`src/rtl/mem_port_arbiter_if.sv`:
```
// mem_port_arbiter_if: fetch, data and memory-bus handshake signals of the IF/MEM memory port arbiter
interface mem_port_arbiter_if #(
  parameter int ADDR_W = 32,
  parameter int DATA_W = 32
);
  logic              if_req;
  logic [ADDR_W-1:0] if_addr;
  logic              if_rvalid;
  logic [DATA_W-1:0] if_rdata;
  logic              if_stall;
  logic              flush;
  logic              d_req;
  logic              d_we;
  logic [DATA_W/8-1:0] d_be;
  logic [ADDR_W-1:0] d_addr;
  logic [DATA_W-1:0] d_wdata;
  logic              d_rvalid;
  logic [DATA_W-1:0] d_rdata;
  logic              mem_stall;
  logic              mem_req;
  logic              mem_we;
  logic [DATA_W/8-1:0] mem_be;
  logic [ADDR_W-1:0] mem_addr;
  logic [DATA_W-1:0] mem_wdata;
  logic              mem_gnt;
  logic              mem_rvalid;
  logic [DATA_W-1:0] mem_rdata;
  logic              err;
  modport slave (
    input  if_req, if_addr, flush, d_req, d_we, d_be, d_addr, d_wdata, mem_gnt, mem_rvalid, mem_rdata,
    output if_rvalid, if_rdata, if_stall, d_rvalid, d_rdata, mem_stall, mem_req, mem_we, mem_be,
           mem_addr, mem_wdata, err
  );
  modport master (
    output if_req, if_addr, flush, d_req, d_we, d_be, d_addr, d_wdata, mem_gnt, mem_rvalid, mem_rdata,
    input  if_rvalid, if_rdata, if_stall, d_rvalid, d_rdata, mem_stall, mem_req, mem_we, mem_be,
           mem_addr, mem_wdata, err
  );
endinterface

```
`src/rtl/mem_port_arbiter.sv`:
```
// mem_port_arbiter: single-outstanding IF/MEM arbiter for a unified memory port; define MEM_PORT_ARB_RR_EN for round-robin priority
module mem_port_arbiter #(
  parameter int TIMEOUT = 64
) (
  input logic clk,
  input logic rst_n,
  mem_port_arbiter_if.slave bus
);
  localparam int CW = $clog2(TIMEOUT);
  typedef enum logic [1:0] {IDLE, BUSY_I, BUSY_D} state_t;
  state_t state, state_nx;
  logic drop, drop_nx;
  logic [CW-1:0] cnt;
  logic hold_v, hold_d;
  logic any_req, held_ok, pick_d, prio_d, grant, busy, done, tmo, if_rv, d_rv, req;
`ifdef MEM_PORT_ARB_RR_EN
  logic ptr_d;
  // last granted port; the other port wins the next contention
  always_ff @(posedge clk or negedge rst_n)
    if (!rst_n) ptr_d <= 1'b1;
    else if (grant) ptr_d <= pick_d;
  assign prio_d = ~ptr_d;
`else
  assign prio_d = 1'b1;
`endif
  assign any_req = bus.if_req | bus.d_req;
  assign held_ok = hold_v & (hold_d ? bus.d_req : bus.if_req);
  assign pick_d  = held_ok ? hold_d : bus.d_req & (~bus.if_req | prio_d);
  assign grant   = (state == IDLE) & any_req & bus.mem_gnt;
  assign busy    = state != IDLE;
  assign tmo     = busy & ~bus.mem_rvalid & (cnt == CW'(TIMEOUT - 1));
  assign done    = bus.mem_rvalid | tmo;
  assign if_rv   = (state == BUSY_I) & bus.mem_rvalid & ~drop & ~bus.flush;
  assign d_rv    = (state == BUSY_D) & bus.mem_rvalid;
  assign req     = rst_n & (state == IDLE) & any_req;
  // next state and fetch-drop flag
  always_comb begin
    state_nx = busy ? (done ? IDLE : state) : (grant ? (pick_d ? BUSY_D : BUSY_I) : IDLE);
    drop_nx  = busy ? (state == BUSY_I) & ~done & (drop | bus.flush) : grant & ~pick_d & bus.flush;
  end
  // state, drop flag, watchdog counter and the un-granted winner lock
  always_ff @(posedge clk or negedge rst_n)
    if (!rst_n) begin
      state  <= IDLE;
      drop   <= 1'b0;
      cnt    <= '0;
      hold_v <= 1'b0;
      hold_d <= 1'b0;
    end else begin
      state  <= state_nx;
      drop   <= drop_nx;
      cnt    <= busy ? cnt + CW'(1) : '0;
      hold_v <= (state == IDLE) & any_req & ~bus.mem_gnt;
      hold_d <= pick_d;
    end
  // request bus, response routing and stall requests, all forced low in reset
  always_comb begin
    bus.mem_req   = req;
    bus.mem_we    = req & pick_d & bus.d_we;
    bus.mem_be    = !req ? '0 : pick_d ? bus.d_be : '1;
    bus.mem_addr  = !req ? '0 : pick_d ? bus.d_addr : bus.if_addr;
    bus.mem_wdata = (req & pick_d) ? bus.d_wdata : '0;
    bus.if_rvalid = rst_n & if_rv;
    bus.if_rdata  = (rst_n & if_rv) ? bus.mem_rdata : '0;
    bus.d_rvalid  = rst_n & d_rv;
    bus.d_rdata   = (rst_n & d_rv) ? bus.mem_rdata : '0;
    bus.if_stall  = rst_n & bus.if_req & ~if_rv;
    bus.mem_stall = rst_n & bus.d_req & ~d_rv;
    bus.err       = rst_n & tmo;
  end
endmodule

```
`src/flat_wrapper.sv`:
```
// flat-port wrapper written by rule: the top's interface ports become plain ports
module mem_port_arbiter_flat 
#(
  parameter int TIMEOUT = 64
)
  (clk, rst_n, bus_if_req, bus_if_addr, bus_flush, bus_d_req, bus_d_we, bus_d_be, bus_d_addr, bus_d_wdata, bus_mem_gnt, bus_mem_rvalid, bus_mem_rdata, bus_if_rvalid, bus_if_rdata, bus_if_stall, bus_d_rvalid, bus_d_rdata, bus_mem_stall, bus_mem_req, bus_mem_we, bus_mem_be, bus_mem_addr, bus_mem_wdata, bus_err);
  mem_port_arbiter_if bus_i ();
  input logic clk;
  input logic rst_n;
  input wire logic [$bits(bus_i.if_req)-1:0] bus_if_req;
  input wire logic [$bits(bus_i.if_addr)-1:0] bus_if_addr;
  input wire logic [$bits(bus_i.flush)-1:0] bus_flush;
  input wire logic [$bits(bus_i.d_req)-1:0] bus_d_req;
  input wire logic [$bits(bus_i.d_we)-1:0] bus_d_we;
  input wire logic [$bits(bus_i.d_be)-1:0] bus_d_be;
  input wire logic [$bits(bus_i.d_addr)-1:0] bus_d_addr;
  input wire logic [$bits(bus_i.d_wdata)-1:0] bus_d_wdata;
  input wire logic [$bits(bus_i.mem_gnt)-1:0] bus_mem_gnt;
  input wire logic [$bits(bus_i.mem_rvalid)-1:0] bus_mem_rvalid;
  input wire logic [$bits(bus_i.mem_rdata)-1:0] bus_mem_rdata;
  output wire logic [$bits(bus_i.if_rvalid)-1:0] bus_if_rvalid;
  output wire logic [$bits(bus_i.if_rdata)-1:0] bus_if_rdata;
  output wire logic [$bits(bus_i.if_stall)-1:0] bus_if_stall;
  output wire logic [$bits(bus_i.d_rvalid)-1:0] bus_d_rvalid;
  output wire logic [$bits(bus_i.d_rdata)-1:0] bus_d_rdata;
  output wire logic [$bits(bus_i.mem_stall)-1:0] bus_mem_stall;
  output wire logic [$bits(bus_i.mem_req)-1:0] bus_mem_req;
  output wire logic [$bits(bus_i.mem_we)-1:0] bus_mem_we;
  output wire logic [$bits(bus_i.mem_be)-1:0] bus_mem_be;
  output wire logic [$bits(bus_i.mem_addr)-1:0] bus_mem_addr;
  output wire logic [$bits(bus_i.mem_wdata)-1:0] bus_mem_wdata;
  output wire logic [$bits(bus_i.err)-1:0] bus_err;
  assign bus_i.if_req = bus_if_req;
  assign bus_i.if_addr = bus_if_addr;
  assign bus_i.flush = bus_flush;
  assign bus_i.d_req = bus_d_req;
  assign bus_i.d_we = bus_d_we;
  assign bus_i.d_be = bus_d_be;
  assign bus_i.d_addr = bus_d_addr;
  assign bus_i.d_wdata = bus_d_wdata;
  assign bus_i.mem_gnt = bus_mem_gnt;
  assign bus_i.mem_rvalid = bus_mem_rvalid;
  assign bus_i.mem_rdata = bus_mem_rdata;
  assign bus_if_rvalid = bus_i.if_rvalid;
  assign bus_if_rdata = bus_i.if_rdata;
  assign bus_if_stall = bus_i.if_stall;
  assign bus_d_rvalid = bus_i.d_rvalid;
  assign bus_d_rdata = bus_i.d_rdata;
  assign bus_mem_stall = bus_i.mem_stall;
  assign bus_mem_req = bus_i.mem_req;
  assign bus_mem_we = bus_i.mem_we;
  assign bus_mem_be = bus_i.mem_be;
  assign bus_mem_addr = bus_i.mem_addr;
  assign bus_mem_wdata = bus_i.mem_wdata;
  assign bus_err = bus_i.err;
  mem_port_arbiter #(.TIMEOUT(TIMEOUT)) u_core (.clk(clk), .rst_n(rst_n), .bus(bus_i));
endmodule
```
`config.mk`:
```
export PLATFORM = asap7
export DESIGN_NAME = mem_port_arbiter_flat
export DESIGN_NICKNAME = d
export VERILOG_FILES = /design/src/rtl/mem_port_arbiter_if.sv /design/src/rtl/mem_port_arbiter.sv /design/src/flat_wrapper.sv
export SDC_FILE = /design/constraint.sdc
export NUM_CORES = 1
export LEC_CHECK = 0
export BUFFER_PORTS_ARGS = -buffer_cell BUFx2_ASAP7_75t_R
export CAP_MARGIN = 10
export CORE_MARGIN = 1
export CORE_UTILIZATION = 35
export CORNER = TC
export CTS_BUF_LIST = BUFx2_ASAP7_75t_R
export DETAILED_ROUTE_END_ITERATION = 10
export PLACE_DENSITY = 0.84
export SYNTH_ARGS = -nofsm -noshare
export SYNTH_HDL_FRONTEND = slang
export SYNTH_SLANG_ARGS = --single-unit
```
`constraint.sdc`:
```
# times in ps, capacitances in fF
create_clock -name clk -period 285 [get_ports clk]
set_clock_uncertainty 10 [all_clocks]
set_input_delay 42.75 -clock clk [delete_from_list [all_inputs] [get_ports clk]]
set_output_delay 42.75 -clock clk [all_outputs]
set_load 1 [all_outputs]
```
Yosys cells after proc, flatten, opt, wreduce, memory -nomap -nowiden
Index checks and enable logic that the tools add are counted.
{"block": "op_classes", "reduce_logical": 2, "addsub": 1, "bitwise_logic": 36, "muxes": 15, "n_eq_ne": 4}
{"operator": "two-way mux 32 bit", "count": 5}
{"operator": "AND 1 bit", "count": 25}
{"operator": "two-way mux 2 bit", "count": 4}
{"operator": "two-way mux 4 bit", "count": 2}
{"operator": "inverter 1 bit", "count": 8}
{"operator": "adder 6 x 1 -> 6 bit, second input constant", "count": 1}
{"operator": "== test 6 bit, second input constant", "count": 1}
{"operator": "two-way mux 6 bit", "count": 1}
{"operator": "two-way mux 1 bit", "count": 3}
{"operator": "OR 1 bit", "count": 3}
{"operator": "== test 2 x 1 -> 1 bit, second input constant", "count": 1}
{"operator": "== test 2 bit, second input constant", "count": 1}
{"operator": "zero test 2 bit", "count": 1}
{"operator": "inequality test 2 bit, second input constant", "count": 1}
{"operator": "nonzero test 2 bit", "count": 1}
{"block": "word_totals", "reg_bits": 11, "output_inout_bits": 139, "word_cells": 63, "input_bits": 140}

Longest topological paths before layout
Gate-level depths: netlist of the first run.
{"block": "depth", "word_depth": 8, "mapped_depth": 6, "ltp_nobuf": 5}

Worst setup path before layout of the first run
No wires, ideal clock.
{"block": "synth_timing", "kind": "reg2out", "from": "register u_core.state[1]", "to": "output bus_if_rdata[10]", "stages_incl_launch_ff": 6, "path_slack_ps": 25.5, "n_path_buf": 1, "arrival_time_ps": 206.7, "required_time_ps": 232.2, "path_cell_list": "DFFASRHQNx1 INVx1 OR5x1 NOR2x2 BUFx3 AND2x2"}
{"block": "synth_between", "elab_chain_cells": 6}
{"item": "start: declaration", "line_no": "mem_port_arbiter.sv:11", "rtl": "state_t state, state_nx;"}
{"item": "start signal: assignment", "line_no": "mem_port_arbiter.sv:50", "rtl": "state <= state_nx;"}
{"item": "== test 2 x 1 -> 1 bit", "line_no": "mem_port_arbiter.sv:33", "rtl": "assign if_rv = (state == BUSY_I) & bus.mem_rvalid & ~drop & ~bus.flush;"}
{"item": "AND 1 bit (3 in a row)", "line_no": "mem_port_arbiter.sv:33"}
{"item": "AND 1 bit", "line_no": "mem_port_arbiter.sv:64", "rtl": "bus.if_rdata = (rst_n & if_rv) ? bus.mem_rdata : '0;"}
{"item": "two-way mux 32 bit", "line_no": "mem_port_arbiter.sv:64"}
{"item": "end: declaration", "line_no": "flat_wrapper.sv:22", "rtl": "output wire logic [$bits(bus_i.if_rdata)-1:0] bus_if_rdata;"}
Every way passes these cells.

Final worst setup path of the first run
{"block": "layout_timing", "from": "register u_core.state[0]", "to": "output bus_d_rdata[15]"}
{"block": "layout_between", "elab_chain_cells": 4}
{"item": "== test 2 bit", "line_no": "mem_port_arbiter.sv:34", "rtl": "assign d_rv = (state == BUSY_D) & bus.mem_rvalid;"}
{"item": "AND 1 bit", "line_no": "mem_port_arbiter.sv:34"}
{"item": "AND 1 bit", "line_no": "mem_port_arbiter.sv:66", "rtl": "bus.d_rdata = (rst_n & d_rv) ? bus.mem_rdata : '0;"}
{"item": "two-way mux 32 bit", "line_no": "mem_port_arbiter.sv:66"}
{"item": "end: declaration", "line_no": "flat_wrapper.sv:25", "rtl": "output wire logic [$bits(bus_i.d_rdata)-1:0] bus_d_rdata;"}
Every way passes these cells.

==> key figures, run 1 <==
Clock network
  – H-tree depth: 1
  – TritonCTS Buffers: 3
  – Clock root buffer: BUFx2
  – CTS clk-pin slew, worst paths: 20 ps
  – TritonCTS sink count: 11
  – CTS Buffer Depth: 2
  – CTS tree: built
  – Clock Latency Late Sink: 40 ps

Place
  – Placed wire-length estimate: 1.04 mm
  – GPL Wtd Cong: 0.630
  – Port bufs: 278

Pwr
  – Switching Fraction: 34.4%
  – Logic gate share of total power: 77.7%
  – Flop pwr share: 12.9%
  – Sw Pwr: 106 µW
  – Int Pwr: 202 µW
  – Power Dens Cells: 5090 nW/µm²
  – Clock share of power: 9.3%
  – Pleak: 0.0755 µW
  – Worst vdd ir: 1.73 mV

Drt
  – DR vias: 4043
  – Wire per inst: 2.13 µm
  – ANT nets after route: 0
  – Routed vias/inst: 6.03
  – M3 WL: 655 µm
  – Routed length on M2: 419 µm
  – Routed wl M4: 223 µm
  – Number of remaining DRC errors: 0
  – 1st-iter DRT viols: 33
  – WL final: 1.43 mm
  – First-pass detailed-route iteration total: 3

Layout
  – Layout Area Growth over Synthesis: 119%
  – Antenna cell count: 0
  – Layout Utilization: 79.1%
  – Share of layout cells above drive strength 1: 86.5%
  – Nets: 747

Floorplan
  – Die height: 10.9 µm
  – I/O pins: 279
  – Core area: 76.5 µm²
  – Die X: 10.9 µm
  – Rows: 32
  – Initial Utilization: 36.1%
  – Die Area: 118 µm²

Timing
  – Fmax: 3.09 GHz
  – RSZ-0062 raised after global routing: true
  – Least-Margin Pin Slew: 40.3 ps
  – # setup viols final: 136
  – Final-report hold violation count: 0
  – Fin. max-slew vios: 0
  – Headroom to the max-slew limit: 87.4%
  – Final hold slack: 15.9 ps
  – Min cycle time layout: 323 ps
  – Tcrit/Tclk final: 113%
  – Setup WS post-layout: -38.4 ps

GRT
  – GRT Residual Overflow: 0
  – Total GRT Usage: 13.6%
  – First-pass GRT wire length: 2.07 mm
  – Vias in the first global route: 4011
  – Largest net degree at the start of global routing: 25

Critical path
  – Crit path depth: 7
  – Critical Path Start Type: register
  – Worst Reg2Reg Path Length in Cells: 6
  – Delay-heaviest family, CP: simple AND/OR/NAND/NOR gates
  – Crit Path Class: register to output pin
  – Register-to-register setup slack: 49 ps
  – CP arrival: 271 ps
  – RR Startpoint: u_core.cnt[1]$_DFF_PN0_
  – Slowest-stage cell, CP: DFFASRHQNx1
  – Reg2reg end: u_core.cnt[4]$_DFF_PN0_
  – Max stage delay on crit path: 61 ps
  – Crit path launch: u_core.state[0]$_DFFE_PN0P_
  – Critical path buffer and inverter count: 4
  – CP Capture Point: bus_d_rdata[15]
  – Worst Path Required: 232 ps
  – Worst-path cell chain: BUFx3, INVx1, OR3x1, NOR2x2, BUFx6f, AND2x2, BUFx2
  – Crit Path Max Fanout: 12
  – Critical Path End Type: output pin

Synthesis
  – Synth Warn #: 1
  – Post-synthesis sequential area ratio: 15.1%
  – Top post-synthesis cells by count: AND2x2, AND3x1, OA21x2, BUFx2, DFFASRHQNx1
  – Yosys top cell area share: 42.1%
  – Netlist Area Pre-Place: 27.6 µm²
  – Most frequent cell after synthesis: AND2x2
  – Top FF cell, synth: DFFASRHQNx1
  – Area contributors post-synth: AND2x2, DFFASRHQNx1, OA21x2
  – Cells after synthesis: 274
  – Asr flop ratio synth: 100%
  – Synthesis-stage register bit count: 11
  – Avg Cell Area, Syn: 0.101 µm²
  – Synth cell types: 21
  – Post-synth top area cell: AND2x2

Run
  – Max-cap check violation count: 0

Run status
  – Outcome: finished with violations
  – Failing checks: negative setup slack

Min path
  – Min-Delay Path Class: input port to async pin
cell families (layout without fill, tap and decap cells):
logic type	Yosys count	count (layout)	synth area share [%]
AO/OA/AOI/OAI	43	43	16.2
XOR/XNOR	2	2	1.16
buffers and inverters	31	351	7.97
flip-flops	11	11	15.1
other	1	11	0.158
AND/OR/NAND/NOR	186	188	59.5
sequential cells by signal, summed over array words and instances (netlist names):
register and cells:
u_core.cnt 6, u_core.state 2, u_core.drop 1, u_core.hold_d 1, u_core.hold_v 1
cell type report:
type	instances	area, µm²
Clock buffer	4	0.292
Fill cell	344	16.0
Inverter	7	0.321
Multi-Input combinational cell	233	23.3
Sequential cell	11	4.17
Tap cell	64	1.87
Tie cell	11	0.481
Timing Repair Buffer	340	30.1
per-stage QoR:
stage | TNS (ps) | setup slack (ps) | instances | cell area (µm²) | total power, µW
after floorplan | 0 | 25.5 | 284 | 28.1 | 131
after global placement | 0 | 10.8 | 619 | 50.2 | 205
after detailed placement | 0 | 6.69 | 619 | 50.2 | 207
after CTS | -3717 | -34.5 | 664 | 59.5 | 301
after global routing | -5167 | -46.3 | 670 | 60.6 | 318
final | -4152 | -38.4 | 670 | 60.6 | 308
cell usage in the layout, fill, tap and decap left out:
cell type      n
OAI21x1        2
OR3x1          2
NOR2x1         2
BUFx4          2
BUFx3         91
BUFx2        212
AND2x4        31
NAND2x1        3
OA211x2        2
TIEHIx1       11
OR5x1          2
AO21x1         1
INVx1          6
BUFx12f       10
XOR2x2         2
AO32x1         2
DFFASRHQNx1   11
OA21x2        36
BUFx6f        27
OR2x2          1
NOR2x2         2
INVx2          1
NAND2x2        1
BUFx4f         2
AND4x1         2
AND2x2       104
AND3x1        38
routing by layer:
| layer | GRT usage [%] | part of all wire [%] |
|---|---|---|
| M2 | 23.7 | 29 |
| M3 | 26.6 | 46 |
| M4 | 8.69 | 16 |
| M5 | 7.53 | 8.5 |
| M6 | 0.806 | 0.56 |
| M7 | 0 | 0 |
power groups by stage:
stage / clock network (µW) / logic, µW / registers [µW]
after floorplan: 0 / 87.6 / 43.0
after global placement: 0 / 164 / 40.8
after detailed placement: 0 / 166 / 40.9
after CTS: 28.7 / 232 / 39.8
after global routing: 30.6 / 247 / 40.1
final: 28.8 / 239 / 39.9
worst min-delay path by stage:
| stage | cells after the start | to | slack [ps] | start |
|---|---|---|---|---|
| after floorplan | 0 | u_core.cnt[0]$_DFF_PN0_ | 12 | rst_n |
| after global placement | 1 | u_core.cnt[3]$_DFF_PN0_ | 34 | rst_n |
| after detailed placement | 1 | u_core.cnt[3]$_DFF_PN0_ | 34 | rst_n |
| after CTS | 2 | u_core.cnt[5]$_DFF_PN0_ | 16 | rst_n |
| after global routing | 2 | u_core.cnt[4]$_DFF_PN0_ | 15 | rst_n |
| final | 2 | u_core.cnt[5]$_DFF_PN0_ | 16 | rst_n |
repair_timing:
action,in CTS,in global routing
pin swaps,34,25
hold buffers,1,0
cloned,22,3
endpoints found under the hold margin,6,0
gates resized for setup,153,20
setup endpoints to repair,137,137
setup buffers,18,5
Power figures use the tool's default switching activity.
==> inputs of run 2 (changes only) <==
--- a/config.mk
+++ b/config.mk
@@ -12,7 +12,7 @@
 export CORNER = TC
 export CTS_BUF_LIST = BUFx2_ASAP7_75t_R
 export DETAILED_ROUTE_END_ITERATION = 10
-export PLACE_DENSITY = 0.84
+export PLACE_DENSITY_LB_ADDON = 0.2
 export SYNTH_ARGS = -nofsm -noshare
 export SYNTH_HDL_FRONTEND = slang
 export SYNTH_SLANG_ARGS = --single-unit
==> run 2 against run 1 <==
The flow still finishes with violations (negative setup slack). Register-to-register slack better by 2 ps. Non-clock buffer count is 29 lower. Global-route usage decreased by 1.4 points. Via count decreased by 7.7%. Flip-flop and latch count unchanged. Die area is the same. First-iteration DRC count is 15% lower. Power decreased by 13%. Worst hold slack worse by 0.95 ps. Combinational power is 18% lower. Critical path depth decreased by 1. Core utilization fell by 8.0 points.
==> key figures, run 2 (synthesized netlist as in run 1, its figures left out) <==
Run status
  – Outcome: finished with violations (unchanged)
  – Failing checks: negative setup slack (unchanged)

Min path
  – Min-Delay Path Class: input port to async pin (unchanged)

Critical path
  – CP arrival: 265 ps (was 271 ps)
  – Max stage delay on crit path: 66 ps (was 61 ps)
  – Reg2reg end: u_core.cnt[4]$_DFF_PN0_ (unchanged)
  – Crit path launch: u_core.state[1]$_DFFE_PN0P_ (was u_core.state[0]$_DFFE_PN0P_)
  – RR Startpoint: u_core.cnt[1]$_DFF_PN0_ (unchanged)
  – Register-to-register setup slack: 51 ps (was 49 ps)
  – Worst-path cell chain: INVx1, OR5x1, NOR2x2, BUFx6f, AND2x2, BUFx2 (was BUFx3, INVx1, OR3x1, NOR2x2, BUFx6f, AND2x2, BUFx2)
  – Critical Path End Type: output pin (unchanged)
  – Worst Reg2Reg Path Length in Cells: 6 (unchanged)
  – Slowest-stage cell, CP: DFFASRHQNx1 (unchanged)
  – Worst Path Required: 232 ps (about the same)
  – Crit Path Class: register to output pin (unchanged)
  – Critical Path Start Type: register (unchanged)
  – Crit Path Max Fanout: 23 (was 12)

Pwr
  – Logic gate share of total power: 73.8% (was 77.7%)
  – Pleak: 0.0662 µW (was 0.0755 µW)
  – Flop pwr share: 15.0% (was 12.9%)
  – Clock share of power: 11.2% (was 9.3%)
  – Worst vdd ir: 1.34 mV (was 1.73 mV)
  – Int Pwr: 174 µW (was 202 µW)
  – Sw Pwr: 93.5 µW (was 106 µW)
  – Switching Fraction: 35.0% (was 34.4%)
  – Power Dens Cells: 4910 nW/µm² (was 5090 nW/µm²)

GRT
  – Largest net degree at the start of global routing: 39 (was 25)
  – Vias in the first global route: 3616 (was 4011)
  – GRT Residual Overflow: 0 (unchanged)
  – First-pass GRT wire length: 1.89 mm (was 2.07 mm)
  – Total GRT Usage: 12.2% (was 13.6%)

Floorplan
  – Die X: 10.9 µm (unchanged)
  – Core area: 76.5 µm² (unchanged)
  – Die Area: 118 µm² (unchanged)
  – Rows: 32 (unchanged)
  – Die height: 10.9 µm (unchanged)
  – Initial Utilization: 36.1% (unchanged)
  – I/O pins: 279 (unchanged)

Clock network
  – CTS tree: built (unchanged)
  – TritonCTS sink count: 11 (unchanged)
  – H-tree depth: 1 (unchanged)
  – CTS Buffer Depth: 2 (unchanged)
  – Clock root buffer: BUFx2 (unchanged)
  – TritonCTS Buffers: 3 (unchanged)
  – Clock Latency Late Sink: 40 ps (about the same)
  – CTS clk-pin slew, worst paths: 22 ps (was 20 ps)

Timing
  – Tcrit/Tclk final: 112% (was 113%)
  – Min cycle time layout: 318 ps (was 323 ps)
  – Final-report hold violation count: 0 (unchanged)
  – Setup WS post-layout: -33.2 ps (was -38.4 ps)
  – Fmax: 3.14 GHz (was 3.09 GHz)
  – Setup TNS: -3752 ps (was -4152 ps)
  – Fin. max-slew vios: 0 (unchanged)
  – Least-Margin Pin Slew: 53.4 ps (was 40.3 ps)
  – Headroom to the max-slew limit: 83.3% (was 87.4%)
  – # setup viols final: 136 (unchanged)
  – RSZ-0062 raised after global routing: true (unchanged)

Layout
  – Flip-flop count of the largest register after layout: 6 (unchanged)
  – Register area: 4.17 µm² (unchanged)
  – Commonest non-fill, non-tap cell in the layout: BUFx2 (unchanged)
  – Nets: 716 (was 747)
  – Antenna cell count: 0 (unchanged)
  – Area of the multi-input gates: 21.3 µm² (was 23.3 µm²)
  – Layout Area Growth over Synthesis: 97.0% (was 119%)
  – Layout Utilization: 71.1% (was 79.1%)
  – Top reg by flops: u_core.cnt (unchanged)
  – Most frequent cells in the layout: BUFx2, AND2x2, BUFx3 (unchanged)
  – Largest regs: u_core.cnt (6), u_core.state (2) (unchanged)
  – Share of layout cells above drive strength 1: 85.4% (was 86.5%)
  – Filler instances: 420 (was 344)

Drt
  – M3 WL: 510 µm (was 655 µm)
  – 1st-iter DRT viols: 28 (was 33)
  – Routed wl M4: 230 µm (was 223 µm)
  – WL final: 1.26 mm (was 1.43 mm)
  – First-pass detailed-route iteration total: 2 (was 3)
  – Number of remaining DRC errors: 0 (unchanged)
  – DR vias: 3731 (was 4043)
  – ANT nets after route: 0 (unchanged)
  – Wire per inst: 1.97 µm (was 2.13 µm)
  – Routed vias/inst: 5.84 (was 6.03)
  – Routed length on M2: 412 µm (was 419 µm)

Place
  – GPL Wtd Cong: 0.627 (was 0.630)
  – Placed wire-length estimate: 1.06 mm (was 1.04 mm)
  – Port bufs: 278 (unchanged)

Run
  – Max-cap check violation count: 0 (unchanged)
## run 2: cell types whose count changed in the layout (fill, tap and decap cells not counted), moves of 2 or more
cell / change
BUFx12f: -3
BUFx6f: -19
AND2x2: +28
BUFx3: +2
BUFx4: -2
BUFx2: -6
AND2x4: -31
## run 2: critical path: cells and delay by family, from the launching register on
| family | cells | cell delay [ps] |
|---|---|---|
| AND/OR/NAND/NOR | 3 | 94 |
| buffers and inverters | 3 | 59 |
| flip-flops | 1 | 66 |
## run 2: power groups by stage
stage / Clock (µW) / Sequential (µW) / Combinational [µW]
3_5_place_dp: 0 / 41.3 / 164
5_1_grt: 31.5 / 40.4 / 205
6_report: 30.0 / 40.1 / 197
4_1_cts: 29.9 / 40.1 / 193
3_3_place_gp: 0 / 41.1 / 163
2_1_floorplan: 0 / 43.0 / 87.6
## run 2: layout make-up
class | instances | share of cell area [%]
repair buffers | 311 | 47.8
multi-input cells | 231 | 39.1
flip-flops and latches | 11 | 7.67
well taps | 64 | 3.43
tie cells | 11 | 0.884
inverters | 7 | 0.590
clock buffers | 4 | 0.536
## run 2: worst max-delay path by stage
stage | to | slack, ps
floorplan | bus_if_rdata[10] | 26
global placement | bus_mem_addr[9] | 12
detailed placement | bus_mem_addr[21] | 9
CTS | bus_if_rdata[11] | -30
global route | bus_if_rdata[11] | -39
finish | bus_if_rdata[7] | -33
## run 2: timing repair
| action | CTS | global route |
|---|---|---|
| setup buffers | 5 | 4 |
| hold buffers | 3 | 0 |
| setup endpoints to repair | 137 | 137 |
| cloned | 5 | 1 |
| hold endpoints to repair | 3 | 0 |
| resized for setup | 101 | 4 |
| pin swaps | 22 | 8 |
## run 2: metal layers
metal | part of all wire (%) | up-vias | GRT usage, %
M3 | 41 | 401 | 20.9
M2 | 33 | 1742 | 23.7
M5 | 8.3 | 0 | 6.67
M6 | 0 | 0 | 0
M1 | - | 1479 | -
M7 | 0 | - | 0
M4 | 18 | 109 | 9.70
## run 2: metrics by stage
step,instance area [µm²],hold WS [ps],instances,power (µW),setup slack (ps)
6_report,54.4,15.0,639,267,-33.2
3_3_place_gp,50.1,30.7,617,204,12.2
5_1_grt,54.4,15.0,639,277,-39.0
3_5_place_dp,50.1,31.0,617,205,9.42
2_1_floorplan,28.1,11.6,284,131,25.5
4_1_cts,53.9,15.0,634,263,-29.6
